This run uses the IHP SG13G2 PDK with a modified .lib file. The gates' delay, capacitance and power values were changed, so the results differ from those of the original IHP SG13G2. The other PDK files (.lef, .gds, wire RC) are unchanged.

$ cat config.mk
export PLATFORM = ihp-sg13g2
export DESIGN_NAME = pixel_streamer_flat
export DESIGN_NICKNAME = d
export VERILOG_FILES = /design/src/rtl/pixel_streamer_if.sv /design/src/rtl/pixel_streamer.sv /design/src/flat_wrapper.sv
export SDC_FILE = /design/constraint.sdc
export NUM_CORES = 1
export LEC_CHECK = 0
export ABC_AREA = 1
export ABC_CLOCK_PERIOD_IN_PS = 3250
export BUFFER_PORTS_ARGS = -buffer_cell sg13g2_buf_2
export CAP_MARGIN = 0
export CORE_ASPECT_RATIO = 0.9
export CORE_UTILIZATION = 44
export DETAILED_ROUTE_END_ITERATION = 8
export LIB_FILES = /design/modified/sg13g2_stdcell_typ_1p20V_25C.lib
export MAX_ROUTING_LAYER = Metal4
export PLACE_DENSITY_LB_ADDON = 0.15
export SYNTH_ARGS = -nofsm -noshare
export SYNTH_HDL_FRONTEND = slang
export SYNTH_SLANG_ARGS = --single-unit
$ cat constraint.sdc
create_clock -name clock -period 3.25 [get_ports clock]
set_clock_uncertainty 0.15 [all_clocks]
set_input_delay 0.4875 -clock clock [delete_from_list [all_inputs] [get_ports clock]]
set_output_delay 0.4875 -clock clock [all_outputs]
set_load 0.05 [all_outputs]
$ cat src/rtl/pixel_streamer_if.sv
// Pixel stream bus from pixel_streamer to the video output.
//   st_data  : RGB565 pixel
//   st_valid : st_data/st_sop/st_eop are valid
//   st_ready : sink accepts the pixel when high together with st_valid
//   st_sop   : first pixel of a frame
//   st_eop   : last pixel of a frame
interface pixel_streamer_if;
  logic [15:0] st_data;
  logic        st_valid;
  logic        st_ready;
  logic        st_sop;
  logic        st_eop;

  modport master (output st_data, output st_valid, output st_sop, output st_eop, input st_ready);
  modport slave  (input st_data, input st_valid, input st_sop, input st_eop, output st_ready);
endinterface

$ cat src/rtl/pixel_streamer.sv
// pixel_streamer: turns the pixel iterator's sequence into reads of the
// per-solver iteration-count memories, colour-maps each returned count to
// RGB565 and emits a valid/ready pixel stream with start/end-of-frame flags.
// The iterator is throttled through iter_en using credits that cover both
// the output FIFO and the reads still travelling through the memory.
//
// Ports:
//   clock, reset  : system clock, asynchronous active-high reset
//   iter_en       : enable to iterator (a sample is taken when high)
//   solver_id     : solver selecting which memory's count is used
//   solver_addr   : read address for the pixel
//   start_stream  : first pixel of frame
//   end_stream    : last pixel of frame (always taken)
//   max_iter      : counts >= max_iter are in-set (black)
//   mem_rd_en     : read strobe to all solver memories
//   mem_rd_addr   : read address to all solver memories
//   mem_rd_data   : read data of all solvers, solver 0 in the LSBs
//   st            : output pixel stream (master side)
module pixel_streamer #(
  parameter int NUM_SOLVERS = 1,
  parameter int ITER_WIDTH  = 16,
  parameter int MEM_LATENCY = 2,
  parameter int FIFO_DEPTH  = 8
) (
  input  logic                              clock,
  input  logic                              reset,
  output logic                              iter_en,
  input  logic [5:0]                        solver_id,
  input  logic [18:0]                       solver_addr,
  input  logic                              start_stream,
  input  logic                              end_stream,
  input  logic [ITER_WIDTH-1:0]             max_iter,
  output logic                              mem_rd_en,
  output logic [18:0]                       mem_rd_addr,
  input  logic [NUM_SOLVERS*ITER_WIDTH-1:0] mem_rd_data,
  pixel_streamer_if.master                  st
);

  localparam int CW = $clog2(FIFO_DEPTH + 1);
  localparam int AW = $clog2(FIFO_DEPTH);
  localparam logic [CW-1:0] DEPTH_C = CW'(FIFO_DEPTH);

  typedef struct packed {
    logic [5:0] id;
    logic       sop;
    logic       eop;
  } side_t;

  typedef struct packed {
    logic [15:0] data;
    logic        sop;
    logic        eop;
  } pix_t;

  function automatic logic [15:0] colour_map(input logic [ITER_WIDTH-1:0] c,
                                             input logic [ITER_WIDTH-1:0] lim);
    if (c >= lim) return 16'h0000;
    return {c[4:0], c[9:4], c[14:10]};
  endfunction

  logic [MEM_LATENCY-1:0] vld_q, vld_d;
  side_t                  side_q [MEM_LATENCY];
  side_t                  side_d [MEM_LATENCY];
  pix_t                   fifo_q [FIFO_DEPTH];
  logic [AW-1:0]          wr_ptr_q, wr_ptr_d, rd_ptr_q, rd_ptr_d;
  logic [CW-1:0]          count_q, count_d;
  logic [CW-1:0]          inflight, free;
  logic                   take, push, pop, not_empty;
  logic [ITER_WIDTH-1:0]  ret_cnt;
  pix_t                   push_pix, head;

  // Credits: every taken sample owns a slot from the cycle after its take
  // until the cycle after it is popped.
  always_comb begin
    inflight = '0;
    for (int i = 0; i < MEM_LATENCY; i++) inflight = inflight + CW'(vld_q[i]);
    free = DEPTH_C - count_q - inflight;
  end

  // Ordinary takes keep one slot in reserve for the end-of-frame take, which
  // the iterator performs whether enabled or not. Reset gates the enable
  // because the cleared state would otherwise advertise full credit.
  assign iter_en     = ~reset & (end_stream ? (free >= CW'(1)) : (free >= CW'(2)));
  assign take        = iter_en | (end_stream & ~reset);
  assign mem_rd_en   = take;
  assign mem_rd_addr = reset ? '0 : solver_addr;

  // Issue stage: sideband follows the read through the memory latency
  always_comb begin
    vld_d[0]  = take;
    side_d[0] = '{id: solver_id, sop: start_stream, eop: end_stream};
    for (int i = 1; i < MEM_LATENCY; i++) begin
      vld_d[i]  = vld_q[i-1];
      side_d[i] = side_q[i-1];
    end
  end

  // Return stage: select this pixel's solver slice and colour-map it
  always_comb begin
    ret_cnt = '0;
    for (int s = 0; s < NUM_SOLVERS; s++) begin
      if (side_q[MEM_LATENCY-1].id == 6'(s)) ret_cnt = mem_rd_data[s*ITER_WIDTH +: ITER_WIDTH];
    end
  end

  assign push     = vld_q[MEM_LATENCY-1];
  assign push_pix = '{data: colour_map(ret_cnt, max_iter),
                      sop:  side_q[MEM_LATENCY-1].sop,
                      eop:  side_q[MEM_LATENCY-1].eop};

  // Output FIFO stage: credits guarantee a push never meets a full FIFO
  assign not_empty = (count_q != '0);
  assign pop       = not_empty & st.st_ready;
  assign head      = fifo_q[rd_ptr_q];

  always_comb begin
    wr_ptr_d = push ? wr_ptr_q + AW'(1) : wr_ptr_q;
    rd_ptr_d = pop  ? rd_ptr_q + AW'(1) : rd_ptr_q;
    case ({push, pop})
      2'b10:   count_d = count_q + CW'(1);
      2'b01:   count_d = count_q - CW'(1);
      default: count_d = count_q;
    endcase
  end

  // Outputs are forced low while empty so stale storage never shows.
  assign st.st_valid = not_empty;
  assign st.st_data  = not_empty ? head.data : 16'h0000;
  assign st.st_sop   = not_empty & head.sop;
  assign st.st_eop   = not_empty & head.eop;

  always_ff @(posedge clock or posedge reset) begin
    if (reset) begin
      vld_q    <= '0;
      wr_ptr_q <= '0;
      rd_ptr_q <= '0;
      count_q  <= '0;
    end else begin
      vld_q    <= vld_d;
      wr_ptr_q <= wr_ptr_d;
      rd_ptr_q <= rd_ptr_d;
      count_q  <= count_d;
    end
  end

  // Payload storage carries no reset; its validity is tracked by vld_q/count_q.
  always_ff @(posedge clock) begin
    side_q <= side_d;
    if (push) fifo_q[wr_ptr_q] <= push_pix;
  end

endmodule

$ cat src/flat_wrapper.sv
// flat-port wrapper written by rule: the top's interface ports become plain ports
module pixel_streamer_flat 
#(
  parameter int NUM_SOLVERS = 1,
  parameter int ITER_WIDTH  = 16,
  parameter int MEM_LATENCY = 2,
  parameter int FIFO_DEPTH  = 8
)
  (clock, reset, iter_en, solver_id, solver_addr, start_stream, end_stream, max_iter, mem_rd_en, mem_rd_addr, mem_rd_data, st_st_data, st_st_valid, st_st_sop, st_st_eop, st_st_ready);
  pixel_streamer_if st_i ();
  input  logic clock;
  input  logic reset;
  output logic iter_en;
  input  logic [5:0] solver_id;
  input  logic [18:0] solver_addr;
  input  logic start_stream;
  input  logic end_stream;
  input  logic [ITER_WIDTH-1:0] max_iter;
  output logic mem_rd_en;
  output logic [18:0] mem_rd_addr;
  input  logic [NUM_SOLVERS*ITER_WIDTH-1:0] mem_rd_data;
  output wire logic [$bits(st_i.st_data)-1:0] st_st_data;
  output wire logic [$bits(st_i.st_valid)-1:0] st_st_valid;
  output wire logic [$bits(st_i.st_sop)-1:0] st_st_sop;
  output wire logic [$bits(st_i.st_eop)-1:0] st_st_eop;
  input wire logic [$bits(st_i.st_ready)-1:0] st_st_ready;
  assign st_st_data = st_i.st_data;
  assign st_st_valid = st_i.st_valid;
  assign st_st_sop = st_i.st_sop;
  assign st_st_eop = st_i.st_eop;
  assign st_i.st_ready = st_st_ready;
  pixel_streamer #(.NUM_SOLVERS(NUM_SOLVERS), .ITER_WIDTH(ITER_WIDTH), .MEM_LATENCY(MEM_LATENCY), .FIFO_DEPTH(FIFO_DEPTH)) u_core (.clock(clock), .reset(reset), .iter_en(iter_en), .solver_id(solver_id), .solver_addr(solver_addr), .start_stream(start_stream), .end_stream(end_stream), .max_iter(max_iter), .mem_rd_en(mem_rd_en), .mem_rd_addr(mem_rd_addr), .mem_rd_data(mem_rd_data), .st(st_i));
endmodule
$ cat ihp-sg13g2_excerpts/config.mk
# From ihp-sg13g2/config.mk (excerpt)
# The design's config.mk overrides what is set with ?=.
export DONT_USE_CELLS += \
sg13g2_lgcp_1 \
sg13g2_sighold \
sg13g2_slgcp_1 \
sg13g2_dfrbp_2
export IO_PLACER_V ?= Metal2
export IO_PLACER_H ?= Metal3
export MIN_ROUTING_LAYER    ?= Metal2
export MAX_ROUTING_LAYER    ?= Metal5
$ cat ihp-sg13g2_excerpts/tech.lef
# From ihp-sg13g2/lef/sg13g2_tech.lef (excerpt)
LAYER Metal2
  TYPE ROUTING ;
  DIRECTION VERTICAL ;
  PITCH 0.48 ;
  WIDTH 0.20 ;
END Metal2
LAYER Metal3
  TYPE ROUTING ;
  DIRECTION HORIZONTAL ;
  PITCH 0.42 ;
  WIDTH 0.20 ;
END Metal3
LAYER Metal4
  TYPE ROUTING ;
  DIRECTION VERTICAL ;
  PITCH 0.48 ;
  WIDTH 0.20 ;
END Metal4
LAYER Metal5
  TYPE ROUTING ;
  DIRECTION HORIZONTAL ;
  PITCH 0.42 ;
  WIDTH 0.20 ;
END Metal5
# From ihp-sg13g2/lef/sg13g2_stdcell.lef (excerpt)
SITE CoreSite
  CLASS CORE ;
  SIZE 0.48 BY 3.78 ;
END CoreSite
$ cat ihp-sg13g2_excerpts/setRC.tcl
# From ihp-sg13g2/setRC.tcl (excerpt)
# Resistance in kohm and capacitance in pF, per um of wire. Final timing uses extracted values instead.
set_layer_rc -layer Metal2 -resistance 2.53519E-03 -capacitance 1.69121E-04
set_layer_rc -layer Metal3 -resistance 1.54329E-03 -capacitance 1.82832E-04
set_layer_rc -layer Metal4 -resistance 6.31424E-04 -capacitance 1.66454E-04
set_layer_rc -layer Metal5 -resistance 6.84051E-04 -capacitance 8.57431E-05
set_wire_rc -signal -resistance 2.07259E-03 -capacitance 1.73072E-04
set_wire_rc -clock -resistance 2.48603E-03 -capacitance 1.44812E-04
$ cat ihp-sg13g2_excerpts/modified/cells.lib
/* modified .lib: these are not the original PDK's values */
/* Excerpt of the modified library that the flow read. It holds, for a selection of cell families,
   the type with the most total area after synthesis of the first run. It also covers part of the
   worst setup path after layout of the first run. Some of that path's arcs have their delay table,
   with only the index points near the path's slews and loads. The other tables are samples, cut to
   their first index points. Everything else is left out. */
/* /design/modified/sg13g2_stdcell_typ_1p20V_25C.lib (modified) */
library (sg13g2_stdcell_typ_1p20V_25C) {
  delay_model : table_lookup;
  capacitive_load_unit (1,pf);
  leakage_power_unit : "1pW";
  time_unit : "1ns";
  voltage_unit : "1V";
  nom_voltage : 1.2;
  power_lut_template (POWER_7x7ds1) {
    variable_1 : input_transition_time;
    variable_2 : total_output_net_capacitance;
  }
  lu_table_template (TIMING_DELAY_7x7ds1) {
    variable_1 : input_net_transition;
    variable_2 : total_output_net_capacitance;
  }
  power_lut_template (passive_POWER_7x1ds1) {
    variable_1 : input_transition_time;
  }
  cell (sg13g2_a21oi_1) {
    area : 9.072;
    cell_leakage_power : 140.807;
    pin (Y) {
      direction : "output";
      function : "!((A1*A2)+B1)";
      max_capacitance : 0.3;
      timing () {
        related_pin : "A1";
        timing_sense : negative_unate;
        timing_type : combinational;
        cell_rise (TIMING_DELAY_7x7ds1) {
          index_1 ("0.0186, 0.0966, 0.174");
          index_2 ("0.001, 0.0234");
          values ( \
            "0.0530085, 0.201934", \
            "0.082092, 0.238613", \
            "0.0980124, 0.269451" \
          );
        }
      }
    }
    pin (A1) {
      direction : "input";
      capacitance : 0.00304406;
      rise_capacitance : 0.00301578;
      fall_capacitance : 0.00307234;
    }
    pin (A2) {
      direction : "input";
      capacitance : 0.00307998;
      rise_capacitance : 0.00312678;
      fall_capacitance : 0.00303319;
    }
    pin (B1) {
      direction : "input";
      capacitance : 0.00290707;
      rise_capacitance : 0.00297829;
      fall_capacitance : 0.00283587;
    }
  }
  cell (sg13g2_and3_1) {
    area : 12.7008;
    cell_leakage_power : 200.927;
    pin (X) {
      direction : "output";
      function : "(A*B*C)";
      max_capacitance : 0.3;
      timing () {
        related_pin : "A";
        timing_sense : positive_unate;
        timing_type : combinational;
        cell_rise (TIMING_DELAY_7x7ds1) {
          index_1 ("0.0186, 0.0966");
          index_2 ("0.001, 0.0234, 0.039");
          values ( \
            "0.111476, 0.20523, 0.259744", \
            "0.150908, 0.245294, 0.300166" \
          );
        }
      }
    }
    pin (A) {
      direction : "input";
      capacitance : 0.00301751;
      rise_capacitance : 0.00300903;
      fall_capacitance : 0.00302597;
    }
    pin (B) {
      direction : "input";
      capacitance : 0.00299215;
      rise_capacitance : 0.00304227;
      fall_capacitance : 0.00294203;
    }
    pin (C) {
      direction : "input";
      capacitance : 0.00300175;
      rise_capacitance : 0.00306617;
      fall_capacitance : 0.00293734;
    }
  }
  cell (sg13g2_buf_16) {
    area : 45.36;
    cell_leakage_power : 2673.8;
    pin (X) {
      direction : "output";
      function : "A";
      max_capacitance : 4.8;
      internal_power () {
        related_pin : "A";
        rise_power (POWER_7x7ds1) {
          index_1 ("0.0186, 0.0966");
          index_2 ("0.001, 0.3744");
          values ( \
            "0.0637253, 0.0709157", \
            "0.0627233, 0.067714" \
          );
        }
      }
    }
    pin (A) {
      direction : "input";
      capacitance : 0.0223354;
      rise_capacitance : 0.0227099;
      fall_capacitance : 0.0219608;
    }
  }
  cell (sg13g2_buf_4) {
    area : 14.5152;
    pin (X) {
      direction : "output";
      function : "A";
      max_capacitance : 1.2;
      timing () {
        related_pin : "A";
        timing_sense : positive_unate;
        timing_type : combinational;
        cell_fall (TIMING_DELAY_7x7ds1) {
          index_1 ("0.0186, 0.0966, 0.174");
          index_2 ("0.001, 0.0936");
          values ( \
            "0.10678, 0.216565", \
            "0.170735, 0.282244", \
            "0.212938, 0.328014" \
          );
        }
      }
    }
    pin (A) {
      direction : "input";
      capacitance : 0.00484982;
      rise_capacitance : 0.00505555;
      fall_capacitance : 0.00464409;
    }
  }
  cell (sg13g2_dfrbpq_1) {
    area : 48.9888;
    cell_leakage_power : 484.99;
    pin (Q) {
      direction : "output";
      function : "IQ";
      max_capacitance : 0.3;
    }
    pin (CLK) {
      direction : "input";
      capacitance : 0.00293586;
      rise_capacitance : 0.00314751;
      fall_capacitance : 0.00268893;
      internal_power () {
        rise_power (passive_POWER_7x1ds1) {
          index_1 ("0.0186, 0.0966");
          values ( \
            "0.00684902, 0.00660951" \
          );
        }
      }
    }
    pin (D) {
      direction : "input";
      capacitance : 0.0015048;
      rise_capacitance : 0.0014941;
      fall_capacitance : 0.0015155;
    }
    pin (RESET_B) {
      direction : "input";
      capacitance : 0.00539186;
      rise_capacitance : 0.00540239;
      fall_capacitance : 0.00538308;
    }
    ff (IQ,IQN) {
      clear : "RESET_B'";
      clocked_on : "CLK";
      next_state : "D";
    }
  }
  cell (sg13g2_dfrbpq_2) {
    area : 50.8032;
    pin (Q) {
      direction : "output";
      function : "IQ";
      max_capacitance : 0.6;
      timing () {
        related_pin : "CLK";
        timing_sense : non_unate;
        timing_type : rising_edge;
        cell_rise (TIMING_DELAY_7x7ds1) {
          index_1 ("0.0186, 0.0966");
          index_2 ("0.0468, 0.078");
          values ( \
            "0.387577, 0.458142", \
            "0.448392, 0.518904" \
          );
        }
      }
    }
    pin (CLK) {
      direction : "input";
      capacitance : 0.0029458;
      rise_capacitance : 0.00315781;
      fall_capacitance : 0.00269845;
    }
    pin (D) {
      direction : "input";
      capacitance : 0.00150868;
      rise_capacitance : 0.00149813;
      fall_capacitance : 0.00151923;
    }
    pin (RESET_B) {
      direction : "input";
      capacitance : 0.00543856;
      rise_capacitance : 0.00544954;
      fall_capacitance : 0.00542942;
    }
    ff (IQ,IQN) {
      clear : "RESET_B'";
      clocked_on : "CLK";
      next_state : "D";
    }
  }
  cell (sg13g2_inv_1) {
    area : 5.4432;
    cell_leakage_power : 96.3949;
    pin (Y) {
      direction : "output";
      function : "!(A)";
      max_capacitance : 0.3;
    }
    pin (A) {
      direction : "input";
      capacitance : 0.00318287;
      rise_capacitance : 0.00324031;
      fall_capacitance : 0.00312544;
    }
  }
  cell (sg13g2_inv_4) {
    area : 10.8864;
    pin (Y) {
      direction : "output";
      function : "!(A)";
      max_capacitance : 1.2;
      timing () {
        related_pin : "A";
        timing_sense : negative_unate;
        timing_type : combinational;
        cell_fall (TIMING_DELAY_7x7ds1) {
          index_1 ("0.174, 0.3294");
          index_2 ("0.001, 0.0936");
          values ( \
            "0.0654916, 0.248668", \
            "0.0817619, 0.332026" \
          );
        }
      }
    }
    pin (A) {
      direction : "input";
      capacitance : 0.0124554;
      rise_capacitance : 0.0126788;
      fall_capacitance : 0.012232;
    }
  }
  cell (sg13g2_nand2_1) {
    area : 7.2576;
    cell_leakage_power : 100.745;
    pin (Y) {
      direction : "output";
      function : "!(A*B)";
      max_capacitance : 0.3;
      internal_power () {
        related_pin : "B";
        rise_power (POWER_7x7ds1) {
          index_1 ("0.0186, 0.0966, 0.174");
          index_2 ("0.001, 0.0234, 0.039");
          values ( \
            "0.00180306, 0.00193944, 0.00191662", \
            "0.00166205, 0.00181361, 0.00181841", \
            "0.00176959, 0.00175661, 0.00179091" \
          );
        }
      }
    }
    pin (A) {
      direction : "input";
      capacitance : 0.00277049;
      rise_capacitance : 0.00281053;
      fall_capacitance : 0.00273045;
    }
    pin (B) {
      direction : "input";
      capacitance : 0.002859;
      rise_capacitance : 0.00297219;
      fall_capacitance : 0.00274579;
    }
  }
  cell (sg13g2_nand3_1) {
    area : 9.072;
    pin (Y) {
      direction : "output";
      function : "!(A*B*C)";
      max_capacitance : 0.3;
      timing () {
        related_pin : "A";
        timing_sense : negative_unate;
        timing_type : combinational;
        cell_fall (TIMING_DELAY_7x7ds1) {
          index_1 ("0.0186, 0.0966");
          index_2 ("0.001, 0.0234");
          values ( \
            "0.0522762, 0.214489", \
            "0.0826105, 0.258326" \
          );
        }
      }
    }
    pin (A) {
      direction : "input";
      capacitance : 0.00276458;
      rise_capacitance : 0.00279911;
      fall_capacitance : 0.00273005;
    }
    pin (B) {
      direction : "input";
      capacitance : 0.00288911;
      rise_capacitance : 0.00299031;
      fall_capacitance : 0.00278791;
    }
    pin (C) {
      direction : "input";
      capacitance : 0.00286;
      rise_capacitance : 0.00297624;
      fall_capacitance : 0.00274377;
    }
  }
  cell (sg13g2_nor2_1) {
    area : 7.2576;
    cell_leakage_power : 115.264;
    pin (Y) {
      direction : "output";
      function : "!(A+B)";
      max_capacitance : 0.3;
      timing () {
        related_pin : "A";
        timing_sense : negative_unate;
        timing_type : combinational;
        cell_rise (TIMING_DELAY_7x7ds1) {
          index_1 ("0.0186, 0.0966, 0.174");
          index_2 ("0.001, 0.0234");
          values ( \
            "0.0532738, 0.219605", \
            "0.0833255, 0.259131", \
            "0.0996544, 0.293619" \
          );
        }
      }
    }
    pin (A) {
      direction : "input";
      capacitance : 0.00386166;
      rise_capacitance : 0.00382547;
      fall_capacitance : 0.00389786;
    }
    pin (B) {
      direction : "input";
      capacitance : 0.00370721;
      rise_capacitance : 0.00380082;
      fall_capacitance : 0.00361358;
    }
  }
  cell (sg13g2_o21ai_1) {
    area : 9.072;
    cell_leakage_power : 176.03;
    pin (Y) {
      direction : "output";
      function : "!((A1+A2)*B1)";
      max_capacitance : 0.3;
      timing () {
        related_pin : "A1";
        timing_sense : negative_unate;
        timing_type : combinational;
        cell_rise (TIMING_DELAY_7x7ds1) {
          index_1 ("0.0186, 0.0966");
          index_2 ("0.001, 0.0234");
          values ( \
            "0.120315, 0.402529", \
            "0.171627, 0.460858" \
          );
        }
      }
    }
    pin (A1) {
      direction : "input";
      capacitance : 0.00397843;
      rise_capacitance : 0.00408773;
      fall_capacitance : 0.00386913;
    }
    pin (A2) {
      direction : "input";
      capacitance : 0.00394191;
      rise_capacitance : 0.0041625;
      fall_capacitance : 0.00372132;
    }
    pin (B1) {
      direction : "input";
      capacitance : 0.00378736;
      rise_capacitance : 0.00389355;
      fall_capacitance : 0.00368118;
    }
  }
  cell (sg13g2_tiehi) {
    area : 7.2576;
    cell_leakage_power : 74.9053;
    pin (L_HI) {
      direction : "output";
      function : "1";
    }
  }
  cell (sg13g2_xnor2_1) {
    area : 14.5152;
    cell_leakage_power : 173.343;
    pin (Y) {
      direction : "output";
      function : "!(A^B)";
      max_capacitance : 0.3;
      timing () {
        related_pin : "A";
        timing_sense : non_unate;
        timing_type : combinational;
        cell_rise (TIMING_DELAY_7x7ds1) {
          index_1 ("0.0186, 0.0966");
          index_2 ("0.001, 0.0234, 0.039");
          values ( \
            "0.097913, 0.335547, 0.497425", \
            "0.147488, 0.393449, 0.555982" \
          );
        }
      }
    }
    pin (A) {
      direction : "input";
      capacitance : 0.00505961;
      rise_capacitance : 0.00508948;
      fall_capacitance : 0.00502974;
    }
    pin (B) {
      direction : "input";
      capacitance : 0.00457948;
      rise_capacitance : 0.00459865;
      fall_capacitance : 0.00456031;
    }
  }
}
Results with the modified .lib:
After elaboration in Yosys (flattened, before gate mapping). Memory sizes are Yosys's and may differ from the RTL's. Cells that the tools add are included.

Bits in writable memories: 144. Bits of input ports: 62. Register bits after elaboration: 28. Memories kept: 1. Output and inout port bits: 40. Word-level logic and storage cells: 43.

Add/subtract/negate cells: 7. Bitwise gates (word level): 7. Mux-type cells: 10. Order comparisons: 3. Equality and inequality tests: 2. Reduce and logical (&&, ||, !) cells: 3.

Memories: u_core.fifo_q (words 8, bits a word 18, read ports 1, clocked after Yosys merged registers in 0, write ports 1, line pixel_streamer.sv:64) `pix_t fifo_q [FIFO_DEPTH];`.

Operators with widths (count): two-way mux 16 bit (4); two-way mux 19 bit (1); >= comparator 16 bit (1); one-hot mux 4 bit (2 select lines) (1); adder 3 x 1 -> 3 bit, second input constant (2); zero test 6 bit (1); bitwise AND 1 bit (5); adder 4 x 1 -> 4 bit, second input constant (1); >= comparator 4 x 1 -> 1 bit, second input constant (1); >= comparator 4 x 2 -> 1 bit, second input constant (1); two-way mux 1 bit (4); nonzero test 4 bit (1); subtractor 4 x 1 -> 4 bit, second input constant (1); subtractor 4 bit (1); subtractor 4 bit, first input constant (1); adder 1 x 1 -> 2 bit (1); == test 2 x 1 -> 1 bit, second input constant (1); == test 2 bit, second input constant (1); nonzero test 2 bit (1); inverter 1 bit (1); bitwise OR 1 bit (1).

Depth between registers and ports, before layout. Gate-level depths: netlist of the first run.

Word-level depth: 6. Depth in mapped cells: 21. Mapped depth without buffers: 16.

Least setup slack after synthesis of the first run. Ideal clock, no wire load.

Kind: reg2out. Start point: register u_core.rd_ptr_q[0]. End point: output st_st_data[15]. Required time: 2.612 ns. Slack: 0.488 ns. Arrival time: 2.124 ns. Path buffers: 3. Stages on the path, launching flop included: 9. Path through: dfrbpq_1 buf_1 inv_1 buf_1 nand2b_1 nand3_1 nand3_1 and3_1 buf_1.

Longest elaborated chain between the ends: 2.

Ends and longest elaborated chain: start, declared (line pixel_streamer.sv:65) `logic [AW-1:0] wr_ptr_q, wr_ptr_d, rd_ptr_q, rd_ptr_d;`; start signal, assigned (line pixel_streamer.sv:141) `rd_ptr_q <= rd_ptr_d;`; memory (8 x 18 bit); two-way mux 16 bit (line pixel_streamer.sv:128) `assign st.st_data = not_empty ? head.data : 16'h0000;`; end, declared (line flat_wrapper.sv:22) `output wire logic [$bits(st_i.st_data)-1:0] st_st_data;`.

Every way passes these cells.

Worst setup path in the final report of the first run.
Start point: register u_core.rd_ptr_q[0]. End point: output st_st_data[4].

Same word-level chain as after synthesis.

Use of the excerpt's cells after synthesis of the first run.
Instances and area: dfrbpq_1 (count 164, area 8034.2 um^2); nand2_1 (count 245, area 1778.1 um^2); nand3_1 (count 72, area 653.2 um^2); buf_16 (count 12, area 544.3 um^2); a21oi_1 (count 59, area 535.2 um^2); nor2_1 (count 41, area 297.6 um^2); inv_1 (count 47, area 255.8 um^2); and3_1 (count 18, area 228.6 um^2); xnor2_1 (count 8, area 116.1 um^2); buf_4 (count 5, area 72.6 um^2); o21ai_1 (count 4, area 36.3 um^2); tiehi (count 1, area 7.3 um^2); other types (19) (count 388, area 3859.0 um^2); all cells (count 1064, area 16418.2 um^2).

Cell delays on the worst setup path of the routed design of the first run. Loads are pin plus wire capacitance. Wire resistance can move a delay away from a plain table lookup.

Kind: reg2out. Clock arrival at the launching flip-flop: 0.7899 ns.

Arcs: dfrbpq_2 (arc CLK to Q, edges rise to rise, wire delay to the input 0.0000 ns, input slew 0.0466 ns, fanout 7, load 0.0777 pF, cell delay 0.4772 ns); inv_4 (arc A to Y, edges rise to fall, wire delay to the input 0.0044 ns, input slew 0.2652 ns, fanout 4, load 0.0296 pF, cell delay 0.1436 ns); buf_4 (arc A to X, edges fall to fall, wire delay to the input 0.0003 ns, input slew 0.1070 ns, fanout 7, load 0.0378 pF, cell delay 0.2205 ns); buf_4 (arc A to X, edges fall to fall, wire delay to the input 0.0009 ns, input slew 0.0758 ns, fanout 6, load 0.0316 pF, cell delay 0.1902 ns); nand2b_1 (arc B to Y, edges fall to rise, wire delay to the input 0.0004 ns, input slew 0.0665 ns, fanout 1, load 0.0048 pF, cell delay 0.0654 ns); nand3_1 (arc A to Y, edges rise to fall, wire delay to the input 0.0000 ns, input slew 0.0504 ns, fanout 1, load 0.0128 pF, cell delay 0.1532 ns); nand3_1 (arc B to Y, edges fall to rise, wire delay to the input 0.0002 ns, input slew 0.1520 ns, fanout 1, load 0.0053 pF, cell delay 0.1019 ns); and3_1 (arc A to X, edges rise to rise, wire delay to the input 0.0000 ns, input slew 0.0741 ns, fanout 1, load 0.0073 pF, cell delay 0.1661 ns); buf_4 (arc A to X, edges rise to rise, wire delay to the input 0.0001 ns, input slew 0.0610 ns, fanout 1, load 0.0528 pF, cell delay 0.2323 ns).

Arrival time: 2.5475 ns. Required time: 2.6125 ns. Slack: 0.0650 ns.

Results with the modified .lib:
==> results of run 1 <==
## report_power, final
part           switching [mW]  internal [mW]
clock network           0.787           1.30
logic                    1.76           1.22
registers               0.257           2.25
## sequential cells by signal, indices dropped and copies added, names as in the netlist
name and cells:
u_core.count_q 4, u_core.side_q 6, u_core.rd_ptr_q 3, u_core.push_pix 2
u_core.side_d 8, u_core.wr_ptr_q 3, u_core.fifo_q 136, u_core.vld_q 2
## metrics by stage
stage / total power [mW] / setup WS (ns)
after floorplan: 4.06 / 0.488
after global placement: 4.85 / 0.286
after detailed placement: 4.89 / 0.100
after CTS: 7.19 / -0.0447
after global routing: 8.00 / -0.100
final: 7.57 / 0.0650
## worst paths after layout
check / from / endpoint / slack [ns] / depth (start not counted)
setup / recovery: u_core.rd_ptr_q[0] / st_st_data[4] / 0.06 / 8
hold / removal: u_core.side_d[0] / u_core.push_pix[0] / 0.17 / 0
setup reg to reg: u_core.side_q[2] / u_core.fifo_q[4][15] / 0.32 / 14
hold reg to reg: u_core.side_d[0] / u_core.push_pix[0] / 0.17 / 0
max in group asynchronous: reset / u_core.wr_ptr_q[1] / 2.05 / 3
min in group asynchronous: reset / u_core.count_q[1] / 0.30 / 2
## logic make-up (layout without fill, tap and decap cells)
family | Yosys count | count (layout) | synth area share
compound gates | 74 | 74 | 0.0426
xor+xnor | 9 | 9 | 0.00796
buf+inv | 135 | 366 | 0.0887
flops | 164 | 164 | 0.489
other cells | 1 | 152 | 0.000442
simple gates | 681 | 681 | 0.371
## timing repair
action / 4_1_cts / 5_1_grt
setup buffers: 5 / 6
pin swaps: 0 / 13
hold buffers: 9 / 0
hold endpoints to repair: 10 / 0
setup endpoints to repair: 20 / 80
gates resized for setup: 55 / 90
## final cells by class
class / count / area (um^2) / share of cell area
sequential: 164 / 8050 / 0.385
multi-input combinational: 764 / 6970 / 0.334
timing repair buffer: 264 / 2960 / 0.142
clock buffer: 49 / 1500 / 0.0719
tie: 152 / 1100 / 0.0528
inverter: 49 / 298 / 0.0142
clock inverter: 4 / 21.8 / 0.00104
## critical path, cell delays in order (launching register included)
cell and delay, ns:
dfrbpq_2 0.48, inv_4 0.14, buf_4 0.22, buf_4 0.19, nand2b_1 0.07, nand3_1 0.15, nand3_1 0.10, and3_1 0.17
buf_4 0.23
## layout by cell type (no fill, tap or decap), drive strengths merged
| cell type | count |
|---|---|
| nand2 | 304 |
| buf | 304 |
| dfrbpq | 164 |
| tiehi | 152 |
| nand4 | 121 |
| nand2b | 74 |
| nand3 | 72 |
| a21oi | 60 |
| inv | 53 |
| nor2 | 45 |
| nor2b | 33 |
| and3 | 18 |
| dlygate4sd3 | 9 |
| xnor2 | 8 |
| nor3 | 8 |
| a22oi | 7 |
| o21ai | 4 |
| nand3b | 3 |
| a21o | 3 |
| and2 | 2 |
| nor4 | 1 |
| xor2 | 1 |
## per-layer routing
metal	GRT usage	part of all wire
Metal2	0.238	0.55
Metal5	-	0
Metal3	0.139	0.42
Metal4	0.00152	0.034
==> summary.txt, run 1 <==
Clocking
  • Root Buffer: buf_8
  • Worst skew pair latency: slightly below 0.8 ns
  • CTS H-Tree Depth: 5
  • CTS Sinks: between 150 and 200
  • TritonCTS clock tree: done
  • Deepest clock path buffer count: 3
  • Num CTS Buffers: 49
  • CTS clk-pin slew, worst paths: 0.05 ns

Cells and area
  • Fin area: 0.0209 mm^2
  • N_diodes: 0
  • Nets: roughly 1500
  • Filler Cells Inserted: a little over 2000
  • Fin cells: approximately 1400
  • Utilization after layout: 0.568
  • Share of layout cells above drive strength 1: 0.209
  • Area Growth Syn to Fin: 27.4%

Floorplanning
  • Cell Rows: 48
  • Core area: 0.0368 mm^2
  • Die width: 239 um
  • Die Ht: 218 um
  • N_taps: 0
  • # IOs: between 100 and 150
  • Die ar.: around 0.052 mm^2
  • Initial Util: 0.446

Timing
  • Setup TNS: 0 ns
  • Hold Vio Cnt, Final: 0
  • Setup repair after global routing missed its margin: true
  • Clock period minus worst slack: between 3 and 4 ns
  • Worst hold slack: around 0.17 ns
  • Max-fanout violation count: 1
  • Slew @ Worst Pin: roughly 0.64 ns
  • Slew Limit Fails: 0
  • Final period utilization: 0.980
  • Endpoints failing setup: 0
  • Relative slew slack: 0.745
  • Fmax achieved: around 310 MHz

Synthesis
  • Share of the synthesized area in the top cell type: 0.489
  • Leading area contributor after synthesis: dfrbpq_1
  • Syn Inst Count: 1064
  • Most used DFF post-synth: dfrbpq_1
  • Sequential area share after synthesis: 0.489
  • Top post-synthesis cells by area: dfrbpq_1, nand2_1, nand4_1
  • Yosys cell types: 31
  • Post-Syn Area: around 0.016 mm^2
  • Syn_area_per_cell: roughly 15 um^2
  • Count leader, synth: nand2_1
  • Synth cell count leaders: nand2_1, dfrbpq_1, nand4_1
  • YS warnings: 1
  • #FFs+latches synth: about 160

Detailed routing
  • Total number of vias: about 8000
  • # DRC: 0
  • Antenna-violating nets left: 0
  • DRT Metal2 WL: 19.7 mm
  • Initial drt markers: roughly 370
  • DR vias/cell: 5.60
  • WL/cell: between 20 and 25 um
  • Drt total wl: approximately 36 mm
  • DRT Pass-1 Iters: 4
  • Wire length on Metal3: ~15 mm
  • Metal4 WL post-DR: 1.24 mm

GRT
  • First-pass GRT wire length: 55.5 mm
  • Largest net degree at the start of global routing: 17
  • Antenna violations before repair: 0
  • Vias in the first global route: ~8300
  • Congestion Overflow GR: 0
  • Tot GR Track Use: 0.127

Setup path
  • CP Capture Type: output port
  • CP arrival: 2.55 ns
  • CP startpoint kind: flop
  • WS Path Type: reg -> out
  • Crit path required time: 2.61 ns
  • Worst-path fanout max: 7

Run status
  • Failing checks: max-fanout violations
  • Status: finished, violations left

Hold path
  • Worst Hold Class: reg -> reg

Flow run
  • Max_cap viols: 0

Place
  • IO buf count: between 100 and 150
  • DP HPWL: between 20 and 30 mm
  • Dpl cell area: roughly 0.018 mm^2
  • Routability cong.: between 0.6 and 0.7
  • Placed Cells: ~1400

Power
  • Leakage: ~1500 nW
  • VDD IR max: around 7000 uV
  • Pwr Density: 362 mW/mm^2
Note: power is estimated with default switching activity, not from simulation.
==> run 2: changes to the inputs <==
- ABC_AREA: 1 -> unset
Results with the modified .lib:
==> summary.txt, run 2 <==
Detailed routing
  • Initial drt markers: 359 (was 365)
  • WL/cell: 27.4 um (was 24.9 um)
  • Total number of vias: 7010 (was 8100)
  • DR vias/cell: 5.62 (was 5.60)
  • Antenna-violating nets left: 0 (unchanged)
  • # DRC: 0 (unchanged)
  • Drt total wl: 34.2 mm (was 36.0 mm)
  • DRT Pass-1 Iters: 4 (unchanged)

Place
  • IO buf count: 101 (unchanged)
  • DP HPWL: 25.9 mm (was 27.6 mm)
  • Routability cong.: 0.781 (was 0.606)
  • Pre-CTS setup slack: 0.146 ns (was 0.100 ns)

Floorplanning
  • Initial Util: 0.453 (was 0.446)
  • Die ar.: 0.0517 mm^2 (was 0.0521 mm^2)
  • Cell Rows: 47 (was 48)
  • Die Ht: 217 um (was 218 um)
  • Core area: 0.0359 mm^2 (was 0.0368 mm^2)
  • # IOs: 102 (unchanged)
  • N_taps: 0 (unchanged)
  • Die width: 238 um (was 239 um)

Timing
  • Relative slew slack: 0.671 (was 0.745)
  • Fmax achieved: 318 MHz (was 314 MHz)
  • Max-fanout violation count: 1 (unchanged)
  • Slew Limit Fails: 0 (unchanged)
  • Setup repair after global routing missed its margin: true (unchanged)
  • Clock period minus worst slack: 3.15 ns (was 3.19 ns)
  • Slew @ Worst Pin: 0.825 ns (was 0.640 ns)
  • Final period utilization: 0.968 (was 0.980)
  • Worst setup margin: 0.103 ns (was 0.0650 ns)
  • Hold Vio Cnt, Final: 0 (unchanged)
  • Endpoints failing setup: 0 (unchanged)

Synthesis
  • Most used DFF post-synth: dfrbpq_1 (unchanged)
  • Sequential area share after synthesis: 0.494 (was 0.489)
  • YS warnings: 1 (unchanged)
  • Syn_area_per_cell: 18.3 um^2 (was 15.4 um^2)
  • Syn Inst Count: 889 (was 1064)
  • Share of the synthesized area in the top cell type: 0.494 (was 0.489)
  • Largest family of logic cells by synthesized area: simple AND/OR/NAND/NOR gates (unchanged)
  • Post-synthesis xor/xnor area fraction: 0.00893 (was 0.00796)
  • Yosys cell types: 31 (unchanged)
  • Count leader, synth: dfrbpq_1 (was nand2_1)
  • Post-Syn Area: 0.0163 mm^2 (was 0.0164 mm^2)
  • Synth cell count leaders: dfrbpq_1, nor2b_1, a21o_1 (was nand2_1, dfrbpq_1, nand4_1)
  • Compound-Gate Fraction of Synth Area: 0.132 (was 0.0426)
  • Multiplexer area fraction after synthesis: 0.0986 (was 0)
  • Top post-synthesis cells by area: dfrbpq_1, a21o_1, mux4_1 (was dfrbpq_1, nand2_1, nand4_1)
  • #FFs+latches synth: 164 (unchanged)
  • Simple-Gate Fraction of Synth Area: 0.211 (was 0.371)
  • Leading area contributor after synthesis: dfrbpq_1 (unchanged)

GRT
  • Metal4 Use GR: 0 (was 0.00152)
  • Layer with the highest usage: Metal2 (unchanged)
  • Congestion Overflow GR: 0 (unchanged)
  • GRT Metal2 Usage: 0.208 (was 0.238)
  • Antenna violations before repair: 0 (unchanged)
  • Largest net degree at the start of global routing: 17 (unchanged)
  • First-pass GRT wire length: 52.8 mm (was 55.5 mm)
  • Vias in the first global route: 7594 (was 8250)
  • Tot GR Track Use: 0.122 (was 0.127)
  • Metal3 Use GR: 0.150 (was 0.139)

Clocking
  • TritonCTS clock tree: done (unchanged)
  • Deepest clock path buffer count: 3 (unchanged)
  • Worst skew pair latency: 0.79 ns (about the same)
  • CTS Sinks: 164 (unchanged)
  • CTS clk-pin slew, worst paths: 0.05 ns (about the same)
  • Num CTS Buffers: 49 (unchanged)
  • Root Buffer: buf_8 (unchanged)
  • CTS H-Tree Depth: 5 (unchanged)

Setup path
  • Crit path max-delay family: buffers and inverters (unchanged)
  • CP Capture Type: output port (unchanged)
  • Max incr delay on CP: 0.51 ns (was 0.48 ns)
  • CP bufs+invs: 2 (was 4)
  • Crit path max-delay cell type: dfrbpq_2 (unchanged)
  • CP startpoint kind: flop (unchanged)
  • Worst-path fanout max: 8 (was 7)
  • CP arrival: 2.51 ns (was 2.55 ns)
  • Crit path cell chain: buf_4, mux4_1, nand2b_1, a21oi_1, buf_2 (was inv_4, buf_4, buf_4, nand2b_1, nand3_1, nand3_1, and3_1, buf_4)
  • Crit path required time: 2.61 ns (about the same)
  • WS Path Type: reg -> out (unchanged)

Cells and area
  • Number of flip-flops in the largest register: 136 (unchanged)
  • N_diodes: 0 (unchanged)
  • Biggest register: u_core.fifo_q (unchanged)
  • Most frequent cells in the layout: dfrbpq_1, tiehi, nor2b_1 (was nand2_1, dfrbpq_1, tiehi)
  • Filler Cells Inserted: 1888 (was 2070)
  • Nets: 1308 (was 1506)
  • Share of layout cells above drive strength 1: 0.158 (was 0.209)
  • Area Growth Syn to Fin: 25.5% (was 27.4%)
  • Most common cell after layout, fill and taps aside: dfrbpq_1 (was nand2_1)

Hold path
  • Worst Hold Class: reg -> reg (unchanged)

Power
  • Leakage: 1470 nW (was 1490 nW)
  • Pwr Density: 289 mW/mm^2 (was 362 mW/mm^2)
  • VDD IR max: 9980 uV (was 7050 uV)
  • Tot Pwr: 5.90 mW (was 7.57 mW)

Run status
  • Failing checks: max-fanout violations (unchanged)
  • Status: finished, violations left (unchanged)

Flow run
  • Max_cap viols: 0 (unchanged)
[run 2: changes by cell type after synthesis, moves of 58 or more]
cell	delta
a21o_1	+120
and2_1	+107
nand2_1	-216
nand2_2	-58
nand3_1	-60
nand4_1	-116
nor2b_1	+99
[run 2: final cells by class]
| type | instances | area (um^2) | area share |
|---|---|---|---|
| clock buffer | 49 | 1500 | 0.0737 |
| tie | 152 | 1100 | 0.0540 |
| sequential | 164 | 8050 | 0.394 |
| timing repair buffer | 236 | 2320 | 0.114 |
| inverter | 16 | 92.5 | 0.00453 |
| clock inverter | 4 | 21.8 | 0.00107 |
| multi-input combinational | 627 | 7320 | 0.359 |
[run 2: path summary, 6_finish.rpt]
check | startpoint | to | slack (ns) | cells after the start
setup / recovery | u_core.rd_ptr_q[0] | st_st_data[14] | 0.10 | 5
hold / removal | u_core.side_d[1] | u_core.push_pix[1] | 0.17 | 0
setup reg to reg | u_core.side_q[6] | u_core.fifo_q[5][7] | 0.25 | 10
hold reg to reg | u_core.side_d[1] | u_core.push_pix[1] | 0.17 | 0
max in group asynchronous | reset | u_core.vld_q[1] | 1.36 | 4
min in group asynchronous | reset | u_core.count_q[2] | 1.12 | 3
[run 2: routing by layer]
layer	up-vias	share of wire	routed length [um]
Metal4	0	0.0056	191
Metal3	60	0.47	16100
Metal1	3747	-	-
Metal5	-	0	0
Metal2	3203	0.52	17900
[run 2: stage by stage]
| stage | cells | utilization | cell area, um^2 | hold WS [ns] | TNS [ns] |
|---|---|---|---|---|---|
| 2_1_floorplan | 1040 | - | 17400 | 0.153 | 0 |
| 4_1_cts | 1242 | 0.565 | 20300 | 0.0255 | -0.458 |
| 6_report | 1248 | 0.569 | 20400 | 0.170 | 0 |
| 3_5_place_dp | 1174 | 0.514 | 18400 | 0.154 | 0 |
| 3_3_place_gp | 1174 | 0.514 | 18400 | 0.154 | 0 |
| 5_1_grt | 1248 | 0.569 | 20400 | 0.172 | -0.637 |
[run 2: kinds of logic (layout without fill, tap and decap cells)]
kind of cell | after synthesis | count (layout)
XOR/XNOR | 10 | 10
multiplexers | 51 | 51
flip-flops | 164 | 164
AO/OA/AOI/OAI | 182 | 182
AND/OR/NAND/NOR | 384 | 384
other | 1 | 152
buffers and inverters | 97 | 305
[run 2: what timing repair did]
item,4_1_cts,5_1_grt
pin swaps,0,6
setup endpoints to repair,19,25
setup buffers,0,5
hold buffers,15,1
resized for setup,21,13
hold endpoints to repair,21,2
[run 2: where the power goes]
part / switching (mW) / internal (mW)
Combinational: 0.924 / 0.809
Clock: 0.765 / 1.30
Sequential: 0.183 / 1.92
Total: 1.87 / 4.03
==> run 3: changes to the inputs <==
- CORE_UTILIZATION: 44 -> 41
Results with the modified .lib:
==> summary.txt, run 3 (synthesized netlist as in run 2, its figures left out) <==
Run status
  • Status: finished, violations left (unchanged)
  • Failing checks: max-fanout violations (unchanged)

Timing
  • Slew @ Worst Pin: 0.524 ns (was 0.825 ns)
  • Final period utilization: 0.971 (was 0.968)
  • Endpoints failing setup: 0 (unchanged)
  • Max-fanout violation count: 1 (unchanged)
  • Relative slew slack: 0.791 (was 0.671)
  • Hold Vio Cnt, Final: 0 (unchanged)
  • Clock period minus worst slack: 3.16 ns (was 3.15 ns)
  • Fmax achieved: 317 MHz (was 318 MHz)
  • Slew Limit Fails: 0 (unchanged)
  • Setup repair after global routing missed its margin: true (unchanged)

Clocking
  • Deepest clock path buffer count: 3 (unchanged)
  • CTS Sinks: 164 (unchanged)
  • Worst skew pair latency: 0.79 ns (about the same)
  • CTS H-Tree Depth: 5 (unchanged)
  • Root Buffer: buf_8 (unchanged)
  • CTS clk-pin slew, worst paths: 0.05 ns (about the same)
  • Num CTS Buffers: 49 (unchanged)
  • TritonCTS clock tree: done (unchanged)

Hold path
  • Worst Hold Class: in -> reg (was reg -> reg)

Detailed routing
  • Drt total wl: 33.9 mm (was 34.2 mm)
  • DRT Pass-1 Iters: 4 (unchanged)
  • Total number of vias: 6885 (was 7010)
  • DRT Metal2 WL: 17.6 mm (was 17.9 mm)
  • Metal4 WL post-DR: 296 um (was 191 um)
  • WL/cell: 27.1 um (was 27.4 um)
  • Wire length on Metal3: 16.0 mm (was 16.1 mm)
  • Antenna-violating nets left: 0 (unchanged)
  • # DRC: 0 (unchanged)
  • Initial drt markers: 257 (was 359)
  • DR vias/cell: 5.52 (was 5.62)

Floorplanning
  • Die ar.: 0.0548 mm^2 (was 0.0517 mm^2)
  • Die width: 245 um (was 238 um)
  • Core area: 0.0388 mm^2 (was 0.0359 mm^2)
  • Die Ht: 224 um (was 217 um)
  • # IOs: 102 (unchanged)
  • Cell Rows: 49 (was 47)
  • N_taps: 0 (unchanged)
  • Initial Util: 0.420 (was 0.453)

Place
  • DP HPWL: 25.9 mm (about the same)
  • Routability cong.: 0.732 (was 0.781)
  • IO buf count: 101 (unchanged)
  • Dpl cell area: 0.0186 mm^2 (was 0.0184 mm^2)

Cells and area
  • Most common cell after layout, fill and taps aside: dfrbpq_1 (unchanged)
  • Fin area: 0.0206 mm^2 (was 0.0204 mm^2)
  • Share of layout cells above drive strength 1: 0.160 (was 0.158)
  • N_diodes: 0 (unchanged)
  • Biggest register: u_core.fifo_q (unchanged)
  • Number of flip-flops in the largest register: 136 (unchanged)
  • Filler Cells Inserted: 2132 (was 1888)
  • Area Growth Syn to Fin: 26.4% (was 25.5%)
  • Utilization after layout: 0.530 (was 0.569)
  • Nets: 1308 (unchanged)
  • Most frequent cells in the layout: dfrbpq_1, tiehi, nor2b_1 (unchanged)

Setup path
  • CP arrival: 2.52 ns (was 2.51 ns)
  • CP startpoint kind: flop (unchanged)
  • CP Capture Type: output port (unchanged)
  • Crit path required time: 2.61 ns (about the same)
  • WS Path Type: reg -> out (unchanged)
  • Worst-path fanout max: 5 (was 8)

Power
  • Pwr Density: 290 mW/mm^2 (was 289 mW/mm^2)
  • VDD IR max: 7140 uV (was 9980 uV)
  • Leakage: 1690 nW (was 1470 nW)
  • Tot Pwr: 5.96 mW (was 5.90 mW)

GRT
  • Tot GR Track Use: 0.113 (was 0.122)
  • Largest net degree at the start of global routing: 17 (unchanged)
  • Vias in the first global route: 7482 (was 7594)
  • First-pass GRT wire length: 52.1 mm (was 52.8 mm)
  • Antenna violations before repair: 0 (unchanged)
  • Congestion Overflow GR: 0 (unchanged)

Flow run
  • Max_cap viols: 0 (unchanged)
run 3: report_power, final:
part | switching (mW) | internal, mW | total [mW]
Sequential | 0.170 | 1.91 | 2.08
Clock | 0.759 | 1.30 | 2.06
Combinational | 0.946 | 0.865 | 1.81
run 3: final timing paths:
kind                                        start                    to  slack [ns]  cells past startpoint
worst max-delay path            u_core.count_q[1]             mem_rd_en        0.09                      9
worst min-delay path               mem_rd_data[2]  u_core.fifo_q[4][15]        0.04                      3
worst max register to register   u_core.side_q[6]  u_core.fifo_q[1][15]        0.29                     10
worst min register to register   u_core.side_d[4]      u_core.side_q[4]        0.17                      0
max in group asynchronous                   reset       u_core.vld_q[1]        1.39                      4
min in group asynchronous                   reset     u_core.count_q[1]        0.99                      3
run 3: cell type report:
class	count	area, um^2	share of cell area
tie	152	1100	0.0537
sequential	164	8050	0.391
timing repair buffer	236	2470	0.120
multi-input combinational	627	7320	0.356
clock inverter	4	21.8	0.00106
inverter	16	88.9	0.00432
clock buffer	49	1500	0.0732
run 3: critical path, cell delays in order (launching register included):
cell	delay, ns
dfrbpq_2	0.37
buf_8	0.19
buf_1	0.14
nor2_1	0.13
nand3b_1	0.14
a21o_1	0.15
o21ai_1	0.10
a21oi_1	0.15
a21o_1	0.16
buf_4	0.19
run 3: per-layer routing:
| layer | GRT usage | part of all wire | vias to the layer above |
|---|---|---|---|
| Metal1 | - | - | 3748 |
| Metal2 | 0.191 | 0.52 | 3100 |
| Metal3 | 0.141 | 0.47 | 37 |
| Metal4 | 0 | 0.0087 | 0 |
| Metal5 | - | 0 | - |
run 3: repair_timing:
item	CTS	global route
gates cloned	0	0
setup buffers	3	4
hold buffers	14	0
hold endpoints to repair	18	0
pin swaps	1	2
gates resized for setup	16	15
endpoints found under the setup margin	20	20
run 3: stage by stage:
stage          cells  worst slack [ns]  TNS (ns)  hold WS (ns)
3_3_place_gp    1174            0.0930         0         0.155
5_1_grt         1248           -0.0809    -0.240        0.0191
6_report        1248            0.0950         0        0.0367
3_5_place_dp    1174             0.112         0         0.154
2_1_floorplan   1040             0.224         0         0.153
4_1_cts         1244           -0.0159   -0.0272        0.0215
